**src/rtl/bcd_press_counter.sv**
```systemverilog
// Debounced push-button event counter with an NDIGITS-digit BCD output.
// Define SATURATE_EN to make the count saturate at its limits instead of wrapping.
module bcd_press_counter #(
    parameter int NDIGITS = 4
) (
    input  logic                   clk,
    input  logic                   rst,
    input  logic                   inc,
    input  logic                   dec,
    input  logic                   clear,
    output logic [4*NDIGITS-1:0]   bcd_count,
    output logic                   ovf,
    output logic                   unf
);

    logic                 inc_q;
    logic                 dec_q;
    logic                 inc_e;
    logic                 dec_e;
    logic [4*NDIGITS-1:0] inc_next;
    logic [4*NDIGITS-1:0] dec_next;
    logic                 all_nine;
    logic                 all_zero;
    logic                 carry;
    logic                 borrow;
    logic [3:0]           d_inc;
    logic [3:0]           d_dec;

    assign inc_e = inc & ~inc_q;
    assign dec_e = dec & ~dec_q;

    // Ripple carry/borrow across all digits in one cycle; illegal digits become 0.
    always_comb begin
        inc_next = '0;
        dec_next = '0;
        carry    = 1'b1;
        borrow   = 1'b1;
        d_inc    = 4'd0;
        d_dec    = 4'd0;
        for (int k = 0; k < NDIGITS; k++) begin
            d_inc = bcd_count[4*k +: 4];
            if (d_inc > 4'd9)
                inc_next[4*k +: 4] = 4'd0;
            else if (carry)
                inc_next[4*k +: 4] = (d_inc == 4'd9) ? 4'd0 : d_inc + 4'd1;
            else
                inc_next[4*k +: 4] = d_inc;
            carry = carry & (d_inc == 4'd9);

            d_dec = bcd_count[4*k +: 4];
            if (d_dec > 4'd9)
                dec_next[4*k +: 4] = 4'd0;
            else if (borrow)
                dec_next[4*k +: 4] = (d_dec == 4'd0) ? 4'd9 : d_dec - 4'd1;
            else
                dec_next[4*k +: 4] = d_dec;
            borrow = borrow & (d_dec == 4'd0);
        end
        all_nine = carry;
        all_zero = borrow;
    end

    always_ff @(posedge clk or posedge rst) begin
        if (rst) begin
            bcd_count <= '0;
            ovf       <= 1'b0;
            unf       <= 1'b0;
            inc_q     <= 1'b0;
            dec_q     <= 1'b0;
        end else begin
            inc_q <= inc;
            dec_q <= dec;
            ovf   <= 1'b0;
            unf   <= 1'b0;
            if (clear) begin
                bcd_count <= '0;
            end else if (inc_e && dec_e) begin
                bcd_count <= bcd_count;
            end else if (inc_e) begin
                ovf <= all_nine;
`ifdef SATURATE_EN
                if (!all_nine)
                    bcd_count <= inc_next;
`else
                bcd_count <= inc_next;
`endif
            end else if (dec_e) begin
                unf <= all_zero;
`ifdef SATURATE_EN
                if (!all_zero)
                    bcd_count <= dec_next;
`else
                bcd_count <= dec_next;
`endif
            end
        end
    end

endmodule

```
**config.mk**
```make
export PLATFORM = ihp-sg13g2
export DESIGN_NAME = bcd_press_counter
export DESIGN_NICKNAME = d
export VERILOG_FILES = /design/src/rtl/bcd_press_counter.sv
export SDC_FILE = /design/constraint.sdc
export NUM_CORES = 1
export LEC_CHECK = 0
export BUFFER_PORTS_ARGS = -buffer_cell sg13g2_buf_2
export CAP_MARGIN = 0
export CORE_UTILIZATION = 25
export CTS_CLUSTER_SIZE = 5
export DETAILED_ROUTE_END_ITERATION = 8
export GPL_TIMING_DRIVEN = 0
export PLACE_DENSITY_LB_ADDON = 0.25
export SYNTH_ARGS = -nofsm -noshare
export SYNTH_HDL_FRONTEND = slang
export SYNTH_SLANG_ARGS = --single-unit
```
**constraint.sdc**
```tcl
create_clock -name clk -period 1.3 [get_ports clk]
set_input_delay 0.26 -clock clk [delete_from_list [all_inputs] [get_ports clk]]
set_output_delay 0.26 -clock clk [all_outputs]
set_load 0.03 [all_outputs]
```
**ihp-sg13g2_excerpts/config.mk**
```make
# From ihp-sg13g2/config.mk (excerpt)
# The design's config.mk overrides what is set with ?=.
export DONT_USE_CELLS += \
sg13g2_lgcp_1 \
sg13g2_sighold \
sg13g2_slgcp_1 \
sg13g2_dfrbp_2
export IO_PLACER_V ?= Metal2
export IO_PLACER_H ?= Metal3
export MIN_ROUTING_LAYER    ?= Metal2
export MAX_ROUTING_LAYER    ?= Metal5
```
**ihp-sg13g2_excerpts/tech.lef**
```lef
# From ihp-sg13g2/lef/sg13g2_tech.lef (excerpt)
LAYER Metal2
  TYPE ROUTING ;
  DIRECTION VERTICAL ;
  PITCH 0.48 ;
  WIDTH 0.20 ;
END Metal2
LAYER Metal3
  TYPE ROUTING ;
  DIRECTION HORIZONTAL ;
  PITCH 0.42 ;
  WIDTH 0.20 ;
END Metal3
LAYER Metal4
  TYPE ROUTING ;
  DIRECTION VERTICAL ;
  PITCH 0.48 ;
  WIDTH 0.20 ;
END Metal4
LAYER Metal5
  TYPE ROUTING ;
  DIRECTION HORIZONTAL ;
  PITCH 0.42 ;
  WIDTH 0.20 ;
END Metal5
# From ihp-sg13g2/lef/sg13g2_stdcell.lef (excerpt)
SITE CoreSite
  CLASS CORE ;
  SIZE 0.48 BY 3.78 ;
END CoreSite
```
**ihp-sg13g2_excerpts/setRC.tcl**
```tcl
# From ihp-sg13g2/setRC.tcl (excerpt)
# Resistance in kohm and capacitance in pF, per um of wire. Final timing uses extracted values instead.
set_layer_rc -layer Metal2 -resistance 2.53519E-03 -capacitance 1.69121E-04
set_layer_rc -layer Metal3 -resistance 1.54329E-03 -capacitance 1.82832E-04
set_layer_rc -layer Metal4 -resistance 6.31424E-04 -capacitance 1.66454E-04
set_layer_rc -layer Metal5 -resistance 6.84051E-04 -capacitance 8.57431E-05
set_wire_rc -signal -resistance 2.07259E-03 -capacitance 1.73072E-04
set_wire_rc -clock -resistance 2.48603E-03 -capacitance 1.44812E-04
```
**ihp-sg13g2_excerpts/cells.lib**
```liberty
/* Excerpt of the cell library that the flow read, with its values unchanged. It holds, for a
   selection of cell families, the type with the most instances after synthesis (run 1). It also
   covers part of the worst setup path after layout (run 1). Some of that path's arcs have their
   delay table, in full. The other tables are samples, cut to their first index points. Other cells,
   attributes and tables are omitted. */
/* ihp-sg13g2/lib/sg13g2_stdcell_typ_1p20V_25C.lib */
library (sg13g2_stdcell_typ_1p20V_25C) {
  delay_model : table_lookup;
  capacitive_load_unit (1,pf);
  leakage_power_unit : "1pW";
  time_unit : "1ns";
  voltage_unit : "1V";
  nom_temperature : 25;
  nom_voltage : 1.2;
  operating_conditions (sg13g2_stdcell_typ_1p20V_25C) {
    process : 1;
    temperature : 25;
    voltage : 1.2;
  }
  power_lut_template (POWER_7x7ds1) {
    variable_1 : input_transition_time;
    variable_2 : total_output_net_capacitance;
  }
  lu_table_template (TIMING_DELAY_7x7ds1) {
    variable_1 : input_net_transition;
    variable_2 : total_output_net_capacitance;
  }
  power_lut_template (passive_POWER_7x1ds1) {
    variable_1 : input_transition_time;
  }
  cell (sg13g2_a21oi_1) {
    area : 9.072;
    cell_leakage_power : 114.477;
    pin (Y) {
      direction : "output";
      function : "!((A1*A2)+B1)";
      max_capacitance : 0.3;
    }
    pin (A1) {
      direction : "input";
      capacitance : 0.00301392;
    }
    pin (A2) {
      direction : "input";
      capacitance : 0.00304949;
    }
    pin (B1) {
      direction : "input";
      capacitance : 0.00287829;
    }
  }
  cell (sg13g2_buf_1) {
    area : 7.2576;
    pin (X) {
      direction : "output";
      function : "A";
      max_capacitance : 0.3;
      timing () {
        related_pin : "A";
        timing_sense : positive_unate;
        timing_type : combinational;
        cell_rise (TIMING_DELAY_7x7ds1) {
          index_1 ("0.0186, 0.0966, 0.174, 0.3294, 0.6408, 1.263, 2.5074");
          index_2 ("0.001, 0.0234, 0.039, 0.0648, 0.108, 0.18, 0.3");
          values ( \
            "0.0497009, 0.115315, 0.158891, 0.230819, 0.350969, 0.551218, 0.884669", \
            "0.0829743, 0.149228, 0.192875, 0.26469, 0.385024, 0.585176, 0.91895", \
            "0.103788, 0.170779, 0.214343, 0.286279, 0.406452, 0.606907, 0.940268", \
            "0.132908, 0.202704, 0.246186, 0.317797, 0.437829, 0.63809, 0.971759", \
            "0.172056, 0.249008, 0.292117, 0.363637, 0.483223, 0.683356, 1.01661", \
            "0.224761, 0.315172, 0.358203, 0.429152, 0.5489, 0.747993, 1.08054", \
            "0.295565, 0.406667, 0.45348, 0.525325, 0.64542, 0.845755, 1.1786" \
          );
        }
      }
    }
    pin (A) {
      direction : "input";
      capacitance : 0.00226339;
    }
  }
  cell (sg13g2_buf_8) {
    area : 23.5872;
    pin (X) {
      direction : "output";
      function : "A";
      max_capacitance : 2.4;
      timing () {
        related_pin : "A";
        timing_sense : positive_unate;
        timing_type : combinational;
        cell_rise (TIMING_DELAY_7x7ds1) {
          index_1 ("0.0186, 0.0966, 0.174, 0.3294, 0.6408, 1.263, 2.5074");
          index_2 ("0.001, 0.1872, 0.312, 0.5184, 0.864, 1.44, 2.4");
          values ( \
            "0.0558704, 0.128711, 0.172578, 0.244419, 0.365035, 0.565099, 0.898737", \
            "0.0936785, 0.167695, 0.211413, 0.283443, 0.403843, 0.604508, 0.938082", \
            "0.118276, 0.194256, 0.23788, 0.309986, 0.430223, 0.630608, 0.964049", \
            "0.153844, 0.234287, 0.277558, 0.348997, 0.468887, 0.668695, 1.00243", \
            "0.202884, 0.292883, 0.335451, 0.406911, 0.526009, 0.725633, 1.05896", \
            "0.269509, 0.377137, 0.419155, 0.489546, 0.608051, 0.806617, 1.13888", \
            "0.359444, 0.487487, 0.536873, 0.606497, 0.725066, 0.923544, 1.25452" \
          );
        }
      }
    }
    pin (A) {
      direction : "input";
      capacitance : 0.00856578;
    }
  }
  cell (sg13g2_dfrbpq_1) {
    area : 48.9888;
    cell_leakage_power : 510.516;
    pin (Q) {
      direction : "output";
      function : "IQ";
      max_capacitance : 0.3;
      timing () {
        related_pin : "CLK";
        timing_sense : non_unate;
        timing_type : rising_edge;
        cell_rise (TIMING_DELAY_7x7ds1) {
          index_1 ("0.0186, 0.0966, 0.174, 0.3294, 0.6408, 1.263, 2.5074");
          index_2 ("0.001, 0.0234, 0.039, 0.0648, 0.108, 0.18, 0.3");
          values ( \
            "0.156312, 0.221556, 0.264872, 0.336742, 0.456284, 0.655461, 0.98727", \
            "0.193883, 0.259702, 0.303134, 0.374646, 0.494267, 0.693571, 1.02603", \
            "0.219552, 0.28525, 0.328671, 0.400172, 0.519756, 0.718981, 1.05283", \
            "0.258003, 0.323679, 0.367198, 0.438686, 0.558207, 0.75734, 1.0894", \
            "0.313349, 0.378983, 0.422406, 0.494019, 0.613563, 0.812697, 1.14462", \
            "0.389671, 0.455303, 0.498808, 0.570266, 0.689911, 0.889149, 1.22102", \
            "0.492522, 0.55849, 0.601935, 0.673454, 0.793027, 0.992345, 1.32417" \
          );
        }
      }
    }
    pin (CLK) {
      direction : "input";
      capacitance : 0.00276968;
      internal_power () {
        rise_power (passive_POWER_7x1ds1) {
          index_1 ("0.0186, 0.0966, 0.174");
          values ( \
            "0.0110468, 0.0106605, 0.0106869" \
          );
        }
      }
    }
    pin (D) {
      direction : "input";
      capacitance : 0.00141962;
    }
    pin (RESET_B) {
      direction : "input";
      capacitance : 0.00508666;
    }
    ff (IQ,IQN) {
      clear : "RESET_B'";
      clocked_on : "CLK";
      next_state : "D";
    }
  }
  cell (sg13g2_nand2_1) {
    area : 7.2576;
    cell_leakage_power : 81.2456;
    pin (Y) {
      direction : "output";
      function : "!(A*B)";
      max_capacitance : 0.3;
    }
    pin (A) {
      direction : "input";
      capacitance : 0.00288593;
    }
    pin (B) {
      direction : "input";
      capacitance : 0.00297812;
    }
  }
  cell (sg13g2_o21ai_1) {
    area : 9.072;
    cell_leakage_power : 126.64;
    pin (Y) {
      direction : "output";
      function : "!((A1+A2)*B1)";
      max_capacitance : 0.3;
      internal_power () {
        related_pin : "B1";
        rise_power (POWER_7x7ds1) {
          index_1 ("0.0186, 0.0966");
          index_2 ("0.001, 0.0234");
          values ( \
            "0.00172614, 0.00224959", \
            "0.00156982, 0.00200902" \
          );
        }
      }
    }
    pin (A1) {
      direction : "input";
      capacitance : 0.00337155;
    }
    pin (A2) {
      direction : "input";
      capacitance : 0.0033406;
    }
    pin (B1) {
      direction : "input";
      capacitance : 0.00320963;
    }
  }
}
```
After elaboration in Yosys (flattened, before gate mapping)

Index checks and enable logic that the tools add are counted.

Register bits after elaboration: 20
Input bits: 5
Output and inout bits: 18
Logic and storage cells: 84

Add/sub/neg operators: 8
Magnitude comparators: 4
Eq/ne operators: 8
Mux-type cells: 33
Bitwise logic cells: 10
Reduce and logical (&&, ||, !) cells: 13

Operators with widths:

| kind                | number |
|---|---|
| $mux 4              | 22 |
| $mux 16             | 4 |
| $add 4x1->4 const B | 4 |
| $eq 4x4->1 const B  | 4 |
| $gt 4x4->1 const B  | 4 |
| $logic_not 4->1     | 4 |
| $sub 4x1->4 const B | 4 |
| $ne 4x2->1 const B  | 3 |
| $reduce_and 4->1    | 3 |
| $reduce_bool 4->1   | 3 |
| $and 1x1->1         | 8 |
| $mux 1              | 7 |
| $reduce_bool 3->1   | 1 |
| $ne 2x2->1 const B  | 1 |
| $not 1->1           | 2 |
| $reduce_and 2->1    | 1 |
| $logic_and 1x1->1   | 1 |

Longest topological paths before layout

Gate-level depths: netlist (run 1).

Depth in word-level cells: 9
Depth in mapped cells: 8

Worst setup path before layout (run 1)

Ideal clock, no wire load.

Kind: register to register
Start: register bcd_count[0]
End: register bcd_count[14]
Arrival time: 1.113 ns
Path slack: 0.067 ns
Cell stages (with the launch flop): 8
Period minus slack after synthesis: 1.233 ns
Path through: dfrbpq_1 -> buf_16 -> nor4_2 -> nand4_1 -> nand2_1 -> o21ai_1 -> a21o_2 -> mux2_1

Longest elaborated chain between the ends: 5

RTL lines:

| element                                                   | line   | text |
|---|---|---|
| start: declaration                                        | 11     | `output logic [4*NDIGITS-1:0] bcd_count,` |
| start signal: assignment                                  | 78     | `bcd_count <= bcd_count;` |
| start signal: assignment                                  | 85     | `bcd_count <= inc_next;` |
| start signal: assignment                                  | 93     | `bcd_count <= dec_next;` |
| $eq 4x4->1 or $logic_not 4->1 (tied branches)             | 48, 57 |  |
| $and 1x1->1 (on tied branches) (2 in series)              | 48, 57 |  |
| $ne 4x2->1 (no line) or $reduce_bool 4->1 (tied branches) | -      |  |
| $reduce_and 4->1 (no line) (*)                            | -      |  |

Mark *: on every way between the ends. The rest lies on a longest branch, timed or not.
A chain may end at the register's enable or synchronous reset.

Worst setup path after layout (run 1)

Start: register bcd_count[7]
End: output bcd_count[7]

No word-level cell between the ends.

The excerpt's cells in the synthesized netlist (run 1)

Cells by type:

| cell                          | number | total area (um^2) |
|---|---|---|
| dfrbpq_1                      | 20     | 979.8 |
| o21ai_1                       | 20     | 181.4 |
| nand2_1                       | 20     | 145.2 |
| a21oi_1                       | 14     | 127.0 |
| buf_8                         | 4      | 94.3 |
| types not in the excerpt (28) | 113    | 1264.5 |
| all cells                     | 191    | 2792.2 |

Cell delays on the worst setup path of the routed design (run 1)

Loads are pin plus wire capacitance. Wire resistance can move a delay away from a plain table lookup.

Kind: register to output
Launch clock arrival: 0.1924 ns

Arc by arc:

| cell     | timing arc | transitions | wire delay to the input (ns) | input slew (ns) | fanout | load (pF) | cell delay (ns) |
|---|---|---|---|---|---|---|---|
| dfrbpq_1 | CLK->Q     | rise->rise  | 0.0000                       | 0.0424          | 2      | 0.0078    | 0.1876 |
| buf_1    | A->X       | rise->rise  | 0.0000                       | 0.0418          | 1      | 0.0045    | 0.0698 |
| buf_1    | A->X       | rise->rise  | 0.0001                       | 0.0286          | 1      | 0.0076    | 0.0733 |
| buf_1    | A->X       | rise->rise  | 0.0001                       | 0.0400          | 1      | 0.0030    | 0.0647 |
| buf_1    | A->X       | rise->rise  | 0.0000                       | 0.0231          | 1      | 0.0035    | 0.0589 |
| buf_1    | A->X       | rise->rise  | 0.0000                       | 0.0242          | 1      | 0.0055    | 0.0653 |
| buf_1    | A->X       | rise->rise  | 0.0001                       | 0.0318          | 1      | 0.0072    | 0.0736 |
| buf_1    | A->X       | rise->rise  | 0.0001                       | 0.0387          | 1      | 0.0040    | 0.0670 |
| buf_2    | A->X       | rise->rise  | 0.0000                       | 0.0266          | 1      | 0.0115    | 0.0759 |
| buf_8    | A->X       | rise->rise  | 0.0002                       | 0.0343          | 1      | 0.0322    | 0.0756 |

Arrival time: 1.0055 ns
Data required time: 1.0400 ns
Path slack: 0.0345 ns

==> metrics.log, run 1 <==
[metrics] number of global-route vias before repair: 1583
[metrics] number of hold buffers added after CTS: 0
[metrics] ANT cells: 0
[metrics] post-synthesis net count: 196
[metrics] power density normalized to cell area: 853 nW/um^2
[metrics] Final Hold Vio Count: 0
[metrics] total vias in the final route: 1607
[metrics] register bit total from synthesis: 20
[metrics] final routed DRC violation total: 0
[metrics] final worst path period share: 97.3%
[metrics] global-route wire length before repair: 9690 um
[metrics] fin util: 33.5%
[metrics] # setup viols final: 0
[metrics] final layout net count: 274
[metrics] area of the die: 19800 um^2
[metrics] wire length on Metal2: 3420 um
[metrics] post-DR wirelength/cell: 23.7 um
[metrics] routability congestion estimate from global placement: 0.465
[metrics] Arrival @ worst endpoint: 1010 ps
[metrics] CP required: 1040 ps
[metrics] fraction of layout instances using a drive strength above 1: 27.0%
[metrics] Max Clock Skew: 2.48 ps
[metrics] First DRT Iteration DRCs: 83
[metrics] worst slack after detailed placement: -183 ps
[metrics] Post-Route WL: 6330 um
[metrics] vertical die dimension: 141 um
[metrics] Clock Sinks: 20
[metrics] HPWL Detailed: 4390 um
[metrics] DR WL Metal3: 2710 um
[metrics] worst hold slack: 157 ps
[metrics] most common cell after layout, fill and taps aside: sg13g2_buf_1
[metrics] starting density of the core: 26.0%
[metrics] endpoint of the worst-slack reg-to-reg timing path: bcd_count[14]$_DFFE_PP0P_
[metrics] die width: 141 um
[metrics] critical setup path kind: flip-flop to primary output
[metrics] area of the mapped netlist: 2790 um^2
[metrics] startpoint of the worst register-to-register path: bcd_count[7]$_DFFE_PP0P_
[metrics] Num CTS Buffers: 5
[metrics] Reg2Reg Setup Slack: 50 ps
[metrics] number of violations of the max-capacitance limit: 0
[metrics] most frequent cells in the layout: sg13g2_buf_1 (38), sg13g2_buf_2 (27), sg13g2_o21ai_1 (20)
[metrics] class of the tightest hold or removal check: input port to flip-flop
[metrics] highest clock rate: 790 MHz
[metrics] endpoint kind of the worst setup timing path: primary output
[metrics] number of instances in the synthesized netlist: 191
[metrics] Antenna Nets Post-Route: 0
[metrics] clock slew seen by the registers of the worst setup and hold paths: 40 ps
[metrics] max-fanout violation count: 0
[metrics] CTS HTree Levels: 2
[metrics] number of distinct standard cells referenced by the synthesized netlist: 33
[metrics] Crit Path Max Fanout: 2
[metrics] Placement Rows: 27
[metrics] worst skew pair latency: 190 ps
[metrics] TritonCTS clock tree: done
[metrics] static leakage: 465 nW
[metrics] ratio of routed vias to standard cells: 6.02
[metrics] category of the worst setup path launch point: flip-flop
[metrics] initial antenna violation count: 0
[metrics] unrepaired setup endpoints after global routing: yes
[metrics] Worst VDD drop: 0.00854 V
[metrics] Well-Tap Cells: 0
[metrics] length in cells of the worst reg-to-reg path: 8
[metrics] startpoint of the worst setup timing path: bcd_count[7]$_DFFE_PP0P_
[metrics] average instance area after synthesis: 14.6 um^2
[metrics] Final Worst Setup Slack: 34.5 ps
[metrics] Total GRT Usage: 4.33%
[metrics] prevailing post-synth register cell: sg13g2_dfrbpq_1
[metrics] I/O Pins: 23
[metrics] largest net degree at the start of global routing: 9
[metrics] Root Driver: sg13g2_buf_4
[metrics] Post-DP Area: 3120 um^2
[metrics] transition at the pin with the smallest max-transition slack: 250 ps
[metrics] number of I/O port buffers: 22
[metrics] capturing element of the worst setup path: bcd_count[7]
[metrics] layout-stage area growth over the synthesis result: 28.8%
[metrics] routed wl Metal4: 196 um
[metrics] headroom to the max-slew limit: 90.0%
[metrics] final design area excluding fillers: 3600 um^2
[metrics] number of buffers on the longest clock path: 2
[metrics] sequential share of the synthesized area: 35.1%
[metrics] Core Region: 10700 um^2
[metrics] result of the run: finished clean
[metrics] Final Max Tran Viols: 0
[metrics] leftover overflow at the end of global routing: 0
[metrics] time the worst path needs with I/O delays and setup: 1270 ps
[metrics] count of TritonRoute iterations in the first routing pass: 4
[metrics] count of yosys warnings during synthesis: 1
==> timing repair <==
| item | CTS | global route |
|---|---|---|
| endpoints found under the setup margin | 12 | 13 |
| pin swaps | 7 | 11 |
| gates resized for setup | 16 | 25 |
| setup buffers | 10 | 23 |
| gates cloned | 0 | 0 |
==> registers in the layout, indices dropped and copies added (netlist names) <==
name,cells
ovf,1
dec_q,1
inc_q,1
unf,1
bcd_count,16
==> power breakdown <==
| part | internal, mW | switching [mW] |
|---|---|---|
| Combinational | 0.785 | 0.825 |
| Clock | 0.142 | 0.153 |
| Sequential | 1.06 | 0.0963 |
| Total | 1.99 | 1.08 |
==> cell usage after synthesis, types with 2 or more instances <==
master	number	area, um^2
sg13g2_a21o_1	8	102
sg13g2_a21oi_1	14	127
sg13g2_a221oi_1	2	29.0
sg13g2_a22oi_1	4	43.4
sg13g2_and2_1	2	18.1
sg13g2_and3_1	3	38.1
sg13g2_buf_2	4	36.3
sg13g2_buf_4	4	58.1
sg13g2_buf_8	4	94.3
sg13g2_dfrbpq_1	20	980
sg13g2_inv_1	10	54.4
sg13g2_mux2_1	4	72.6
sg13g2_nand2_1	20	145
sg13g2_nand2b_1	2	18.1
sg13g2_nand3_1	13	118
sg13g2_nand4_1	3	32.7
sg13g2_nor2_1	12	87.1
sg13g2_nor2_2	3	32.7
sg13g2_nor2b_1	2	18.1
sg13g2_nor3_1	12	109
sg13g2_nor4_1	3	32.7
sg13g2_nor4_2	3	65.3
sg13g2_o21ai_1	20	181
sg13g2_or2_1	2	18.1
sg13g2_or3_2	2	29.0
sg13g2_xnor2_1	8	116
==> how the worst min path moves through the flow <==
stage / start / end / slack, ps / depth (start not counted)
4_1_cts: dec / dec_q$_DFF_PP0_ / 150 / 1
3_5_place_dp: dec_q$_DFF_PP0_ / unf$_DFF_PP0_ / 340 / 3
5_1_grt: dec / dec_q$_DFF_PP0_ / 140 / 1
3_3_place_gp: dec_q$_DFF_PP0_ / unf$_DFF_PP0_ / 340 / 3
2_1_floorplan: dec / dec_q$_DFF_PP0_ / 290 / 0
6_report: dec / dec_q$_DFF_PP0_ / 160 / 1
==> layer usage <==
layer,GRT usage [%],vias to the layer above,share of wire [%]
Metal5,0,-,0
Metal4,0,0,3.1
Metal3,6.70,44,43
Metal2,11.2,721,54
Metal1,-,842,-
==> cell families (layout without fill, tap and decap cells) <==
kind of cell           count (synthesis)  count (layout)  share of synthesized area (%)
AND/OR/NAND/NOR                       85              85                           28.8
AO/OA/AOI/OAI                         49              49                           17.8
buffers and inverters                 23              99                           10.3
flip-flops                            20              20                           35.1
XOR/XNOR                               9               9                           4.68
multiplexers                           5               5                           3.31
==> per-stage QoR <==
stage / TNS (ps) / std cells / power [mW]
6_report: 0 / 267 / 3.07
5_1_grt: -338 / 267 / 3.27
4_1_cts: 0 / 246 / 2.84
3_5_place_dp: -1520 / 231 / 2.46
3_3_place_gp: -103 / 213 / 2.41
2_1_floorplan: 0 / 191 / 2.11
==> worst max-delay path, stage by stage, from the launching register on <==
cell             delay, ps
sg13g2_dfrbpq_1        190
sg13g2_buf_1            70
sg13g2_buf_1            70
sg13g2_buf_1            60
sg13g2_buf_1            60
sg13g2_buf_1            70
sg13g2_buf_1            70
sg13g2_buf_1            70
sg13g2_buf_2            80
sg13g2_buf_8            80
==> cell type report <==
| cell class | instances | area, um^2 |
|---|---|---|
| fill | 724 | 7130 |
| sequential | 20 | 987 |
| inverter | 10 | 54.4 |
| timing repair buffer | 73 | 746 |
| buffer | 11 | 185 |
| multi-input combinational | 148 | 1550 |
| clock buffer | 5 | 72.6 |
No activity file was read; power rests on OpenSTA's default activity.
==> inputs of run 2 (changes only) <==
--- a/config.mk
+++ b/config.mk
@@ -7,7 +7,7 @@
 export LEC_CHECK = 0
 export BUFFER_PORTS_ARGS = -buffer_cell sg13g2_buf_2
 export CAP_MARGIN = 0
-export CORE_UTILIZATION = 25
+export CORE_UTILIZATION = 50
 export CTS_CLUSTER_SIZE = 5
 export DETAILED_ROUTE_END_ITERATION = 8
 export GPL_TIMING_DRIVEN = 0
==> metrics.log, run 2 (synthesized netlist as in run 1, its figures left out) <==
[metrics] starting density of the core: 52.3%
[metrics] Final Hold Vio Count: 0
[metrics] routed wl Metal4: 348 um
[metrics] CP max-delay cell: sg13g2_dfrbpq_2
[metrics] global-route wire length before repair: 9760 um
[metrics] clock slew seen by the registers of the worst setup and hold paths: 40 ps
[metrics] total vias in the final route: 1731
[metrics] layout-stage area growth over the synthesis result: 27.4%
[metrics] number of violations of the max-capacitance limit: 0
[metrics] initial antenna violation count: 0
[metrics] fraction of layout instances using a drive strength above 1: 28.3%
[metrics] count of TritonRoute iterations in the first routing pass: 4
[metrics] Total GRT Usage: 7.16%
[metrics] Core Region: 5340 um^2
[metrics] number of I/O port buffers: 22
[metrics] Final Max Tran Viols: 0
[metrics] die width: 110 um
[metrics] DR WL Metal3: 2590 um
[metrics] number of buffers on the longest clock path: 2
[metrics] I/O Pins: 23
[metrics] Antenna Nets Post-Route: 0
[metrics] unrepaired setup endpoints after global routing: yes
[metrics] Root Driver: sg13g2_buf_4
[metrics] First DRT Iteration DRCs: 250
[metrics] startpoint of the worst register-to-register path: bcd_count[0]$_DFFE_PP0P_
[metrics] CP required: 1370 ps
[metrics] headroom to the max-slew limit: 90.5%
[metrics] routability congestion estimate from global placement: 0.456
[metrics] register with the highest flop count: bcd_count
[metrics] Well-Tap Cells: 0
[metrics] category of the worst setup path launch point: flip-flop
[metrics] most frequent cells in the layout: sg13g2_buf_1 (37), sg13g2_buf_2 (29), sg13g2_o21ai_1 (20)
[metrics] hold wc startpoint: dec
[metrics] flip-flop count of the largest register after layout: 16
[metrics] highest clock rate: 769 MHz
[metrics] ratio of routed vias to standard cells: 6.53
[metrics] critical setup path kind: flip-flop to flip-flop
[metrics] final routed DRC violation total: 0
[metrics] power density normalized to cell area: 837 nW/um^2
[metrics] static leakage: 135 nW
[metrics] startpoint of the worst setup timing path: bcd_count[0]$_DFFE_PP0P_
[metrics] TritonCTS clock tree: done
[metrics] # setup viols final: 0
[metrics] max-fanout violation count: 0
[metrics] result of the run: finished clean
[metrics] final worst path period share: 100%
[metrics] Clock Sinks: 20
[metrics] number of global-route vias before repair: 1626
[metrics] Max Clock Skew: 3.13 ps
[metrics] post-DR wirelength/cell: 23.3 um
[metrics] fin util: 66.6%
[metrics] transition at the pin with the smallest max-transition slack: 238 ps
[metrics] cells along the critical path: buf_16 -> nor4_2 -> nand4_1 -> nand2_1 -> o21ai_1 -> a21o_2 -> mux2_1
[metrics] most common cell after layout, fill and taps aside: sg13g2_buf_1
[metrics] number of hold buffers added after CTS: 0
[metrics] post-route setup TNS: 0 ps
[metrics] Post-Route WL: 6170 um
[metrics] endpoint kind of the worst setup timing path: flip-flop
[metrics] Crit Path Max Fanout: 6
[metrics] Num CTS Buffers: 5
[metrics] area of the die: 12000 um^2
[metrics] final layout net count: 272
[metrics] Arrival @ worst endpoint: 1370 ps
[metrics] ANT cells: 0
[metrics] time the worst path needs with I/O delays and setup: 1300 ps
[metrics] leftover overflow at the end of global routing: 0
[metrics] largest net degree at the start of global routing: 9
[metrics] vertical die dimension: 110 um
[metrics] worst skew pair latency: 190 ps
[metrics] wire length on Metal2: 3230 um
[metrics] class of the tightest hold or removal check: input port to flip-flop
[metrics] Worst VDD drop: 0.00822 V
[metrics] CTS HTree Levels: 2
[metrics] critical path's largest stage delay: 210 ps
[metrics] Placement Rows: 19
[metrics] worst hold slack: 160 ps
[metrics] HPWL Detailed: 4370 um
-- run 2: cell count changes in the layout (fill, tap and decap cells not counted), sizes merged --
cell,delta
buf,-2
-- run 2: final timing paths --
check                                             to  slack (ps)  cells past startpoint
max in group asynchronous   bcd_count[6]$_DFFE_PP0P_         540                      4
min in group asynchronous            dec_q$_DFF_PP0_         460                      3
hold reg to reg                        unf$_DFF_PP0_         370                      3
setup reg to reg           bcd_count[13]$_DFFE_PP0P_         0.2                      7
hold / removal                       dec_q$_DFF_PP0_         160                      1
setup / recovery           bcd_count[13]$_DFFE_PP0P_         0.2                      7
-- run 2: final cells by class --
cell class	instances	area [um^2]
fillers	282	1790
multi-input cells	148	1560
flip-flops and latches	20	991
repair buffers	71	695
plain buffers	11	185
clock buffers	5	72.6
inverters	10	56.2
-- run 2: per-stage QoR --
stage	power, mW	cell area [um^2]	worst slack [ps]	instances
floorplan	2.11	2790	66.6	191
global placement	2.36	2990	-13.2	213
detailed placement	2.47	3120	-237	231
CTS	2.85	3350	1.63	249
global route	3.16	3560	-95.6	265
finish	2.98	3560	0.214	265
-- run 2: power by group --
group | internal (mW) | switching (mW) | total, mW
registers | 1.07 | 0.0978 | 1.17
logic | 0.713 | 0.820 | 1.53
clock network | 0.141 | 0.135 | 0.276
total | 1.93 | 1.05 | 2.98
-- run 2: timing repair --
| item | 4_1_cts | 5_1_grt |
|---|---|---|
| pin swaps | 8 | 12 |
| endpoints found under the setup margin | 12 | 14 |
| gates resized for setup | 18 | 23 |
| setup buffers | 13 | 20 |
-- run 2: worst max-delay path, delay by kind of cell (launching register included) --
| kind | cells | cell delay, ps |
|---|---|---|
| buf+inv | 1 | 80 |
| compound gates | 2 | 260 |
| mux | 1 | 140 |
| simple gates | 3 | 490 |
| flops | 1 | 210 |
-- run 2: metal layers --
| layer | GRT usage, % | share of wire [%] | vias to the layer above |
|---|---|---|---|
| Metal1 | - | - | 841 |
| Metal4 | 0 | 5.6 | 0 |
| Metal3 | 10.3 | 42 | 83 |
| Metal2 | 19.6 | 52 | 807 |
| Metal5 | 0 | 0 | - |
==> inputs of run 3 (changes only) <==
--- a/config.mk
+++ b/config.mk
@@ -7,7 +7,10 @@
 export LEC_CHECK = 0
 export BUFFER_PORTS_ARGS = -buffer_cell sg13g2_buf_2
 export CAP_MARGIN = 0
-export CORE_UTILIZATION = 50
+export CELL_PAD_IN_SITES_DETAIL_PLACEMENT = 1
+export CELL_PAD_IN_SITES_GLOBAL_PLACEMENT = 2
+export CORE_ASPECT_RATIO = 0.75
+export CORE_UTILIZATION = 37
 export CTS_CLUSTER_SIZE = 5
 export DETAILED_ROUTE_END_ITERATION = 8
 export GPL_TIMING_DRIVEN = 0
==> metrics.log, run 3 (synthesized netlist as in run 1, its figures left out) <==
[metrics] result of the run: finished clean
[metrics] clock slew seen by the registers of the worst setup and hold paths: 40 ps
[metrics] critical setup path kind: flip-flop to flip-flop
[metrics] Placement Rows: 19
[metrics] HPWL Detailed: 5020 um
[metrics] Post-Route WL: 7050 um
[metrics] endpoint kind of the worst setup timing path: flip-flop
[metrics] initial antenna violation count: 0
[metrics] I/O Pins: 23
[metrics] Antenna Nets Post-Route: 0
[metrics] starting density of the core: 38.9%
[metrics] count of TritonRoute iterations in the first routing pass: 4
[metrics] Finished Layout Cells: 263
[metrics] number of violations of the max-capacitance limit: 0
[metrics] number of buffers on the longest clock path: 2
[metrics] total vias in the final route: 1677
[metrics] routability congestion estimate from global placement: 0.456
[metrics] ANT cells: 0
[metrics] fin util: 49.1%
[metrics] Root Driver: sg13g2_buf_4
[metrics] Well-Tap Cells: 0
[metrics] global-route wire length before repair: 10800 um
[metrics] layout-stage area growth over the synthesis result: 26.1%
[metrics] highest clock rate: 794 MHz
[metrics] final design area excluding fillers: 3520 um^2
[metrics] static leakage: 221 nW
[metrics] number of global-route vias before repair: 1650
[metrics] Core Region: 7170 um^2
[metrics] final layout net count: 270
[metrics] leftover overflow at the end of global routing: 0
[metrics] final routed DRC violation total: 0
[metrics] number of hold buffers added after CTS: 0
[metrics] CTS HTree Levels: 2
[metrics] Num CTS Buffers: 5
[metrics] max-fanout violation count: 0
[metrics] Final Max Tran Viols: 0
[metrics] # setup viols final: 0
[metrics] unrepaired setup endpoints after global routing: yes
[metrics] class of the tightest hold or removal check: input port to flip-flop
[metrics] transition at the pin with the smallest max-transition slack: 267 ps
[metrics] worst slack after detailed placement: -240 ps
[metrics] flip-flop count of the largest register after layout: 16
[metrics] number of I/O port buffers: 22
[metrics] power density normalized to cell area: 860 nW/um^2
[metrics] most common cell after layout, fill and taps aside: sg13g2_buf_1
[metrics] Post-DP Area: 3120 um^2
[metrics] area of the die: 14900 um^2
[metrics] Clock Sinks: 20
[metrics] post-route setup TNS: 0 ps
[metrics] Crit Path Max Fanout: 6
[metrics] ratio of routed vias to standard cells: 6.38
[metrics] CP required: 1380 ps
[metrics] register with the highest flop count: bcd_count
[metrics] fraction of layout instances using a drive strength above 1: 27.4%
[metrics] Max Clock Skew: 3.08 ps
[metrics] final worst path period share: 96.9%
[metrics] Arrival @ worst endpoint: 1340 ps
[metrics] post-DR wirelength/cell: 26.8 um
[metrics] count of placed standard cells including taps: 231
[metrics] die width: 135 um
[metrics] category of the worst setup path launch point: flip-flop
[metrics] First DRT Iteration DRCs: 122
[metrics] time the worst path needs with I/O delays and setup: 1260 ps
[metrics] Worst VDD drop: 0.00789 V
[metrics] TritonCTS clock tree: done
[metrics] Filler Cell Count: 531
[metrics] Final Worst Setup Slack: 40.3 ps
[metrics] Final Hold Vio Count: 0
[metrics] headroom to the max-slew limit: 89.3%
[metrics] worst skew pair latency: 190 ps
[metrics] Total GRT Usage: 6.53%
[metrics] vertical die dimension: 110 um
[metrics] most frequent cells in the layout: sg13g2_buf_1 (33), sg13g2_buf_2 (29), sg13g2_o21ai_1 (20)
[metrics] largest net degree at the start of global routing: 9
[run 3: changes by cell type in the layout (fill, tap and decap cells not counted), sizes merged]
cell / before / now
buf: 87 / 85
[run 3: worst max-delay path, cell delays in order (launching register included)]
cell and delay (ps):
sg13g2_dfrbpq_2 210, sg13g2_buf_16 90, sg13g2_nor4_2 170, sg13g2_nand4_1 190, sg13g2_nand2_1 80, sg13g2_o21ai_1 80, sg13g2_a21o_2 180, sg13g2_mux2_1 140
[run 3: area by class of cell]
class	count	area [um^2]	area share, %
plain buffers	11	185	5.26
clock buffers	5	72.6	2.06
multi-input cells	148	1540	43.7
repair buffers	69	682	19.4
flip-flops and latches	20	989	28.1
inverters	10	54.4	1.55
[run 3: metrics by stage]
stage | hold slack [ps] | power, mW
floorplan | 292 | 2.11
global placement | 352 | 2.40
detailed placement | 289 | 2.51
CTS | 152 | 2.97
global route | 134 | 3.23
finish | 156 | 3.03
[run 3: power breakdown]
| part | internal, mW | switching (mW) |
|---|---|---|
| logic | 0.741 | 0.830 |
| registers | 1.07 | 0.101 |
| clock network | 0.142 | 0.148 |
[run 3: what timing repair did]
item | CTS | global route
resized for setup | 24 | 12
gates cloned | 0 | 0
pin swaps | 8 | 12
setup endpoints to repair | 12 | 13
setup buffers | 13 | 16
[run 3: metal layers]
metal,routed length (um),vias up,global-route usage (%)
Metal1,-,833,-
Metal2,3790,782,17.2
Metal3,2920,60,9.68
Metal4,329,2,0
Metal5,11,-,0
[run 3: path summary, 6_finish.rpt]
| path | start | endpoint | slack (ps) | cells after the start |
|---|---|---|---|---|
| max | bcd_count[5]$_DFFE_PP0P_ | bcd_count[15]$_DFFE_PP0P_ | 40 | 7 |
| min | dec | dec_q$_DFF_PP0_ | 160 | 1 |
| max reg2reg | bcd_count[5]$_DFFE_PP0P_ | bcd_count[15]$_DFFE_PP0P_ | 40 | 7 |
| min reg2reg | bcd_count[3]$_DFFE_PP0P_ | bcd_count[3]$_DFFE_PP0P_ | 300 | 2 |
| max in group asynchronous | rst | unf$_DFF_PP0_ | 640 | 3 |
| min in group asynchronous | rst | bcd_count[8]$_DFFE_PP0P_ | 500 | 3 |
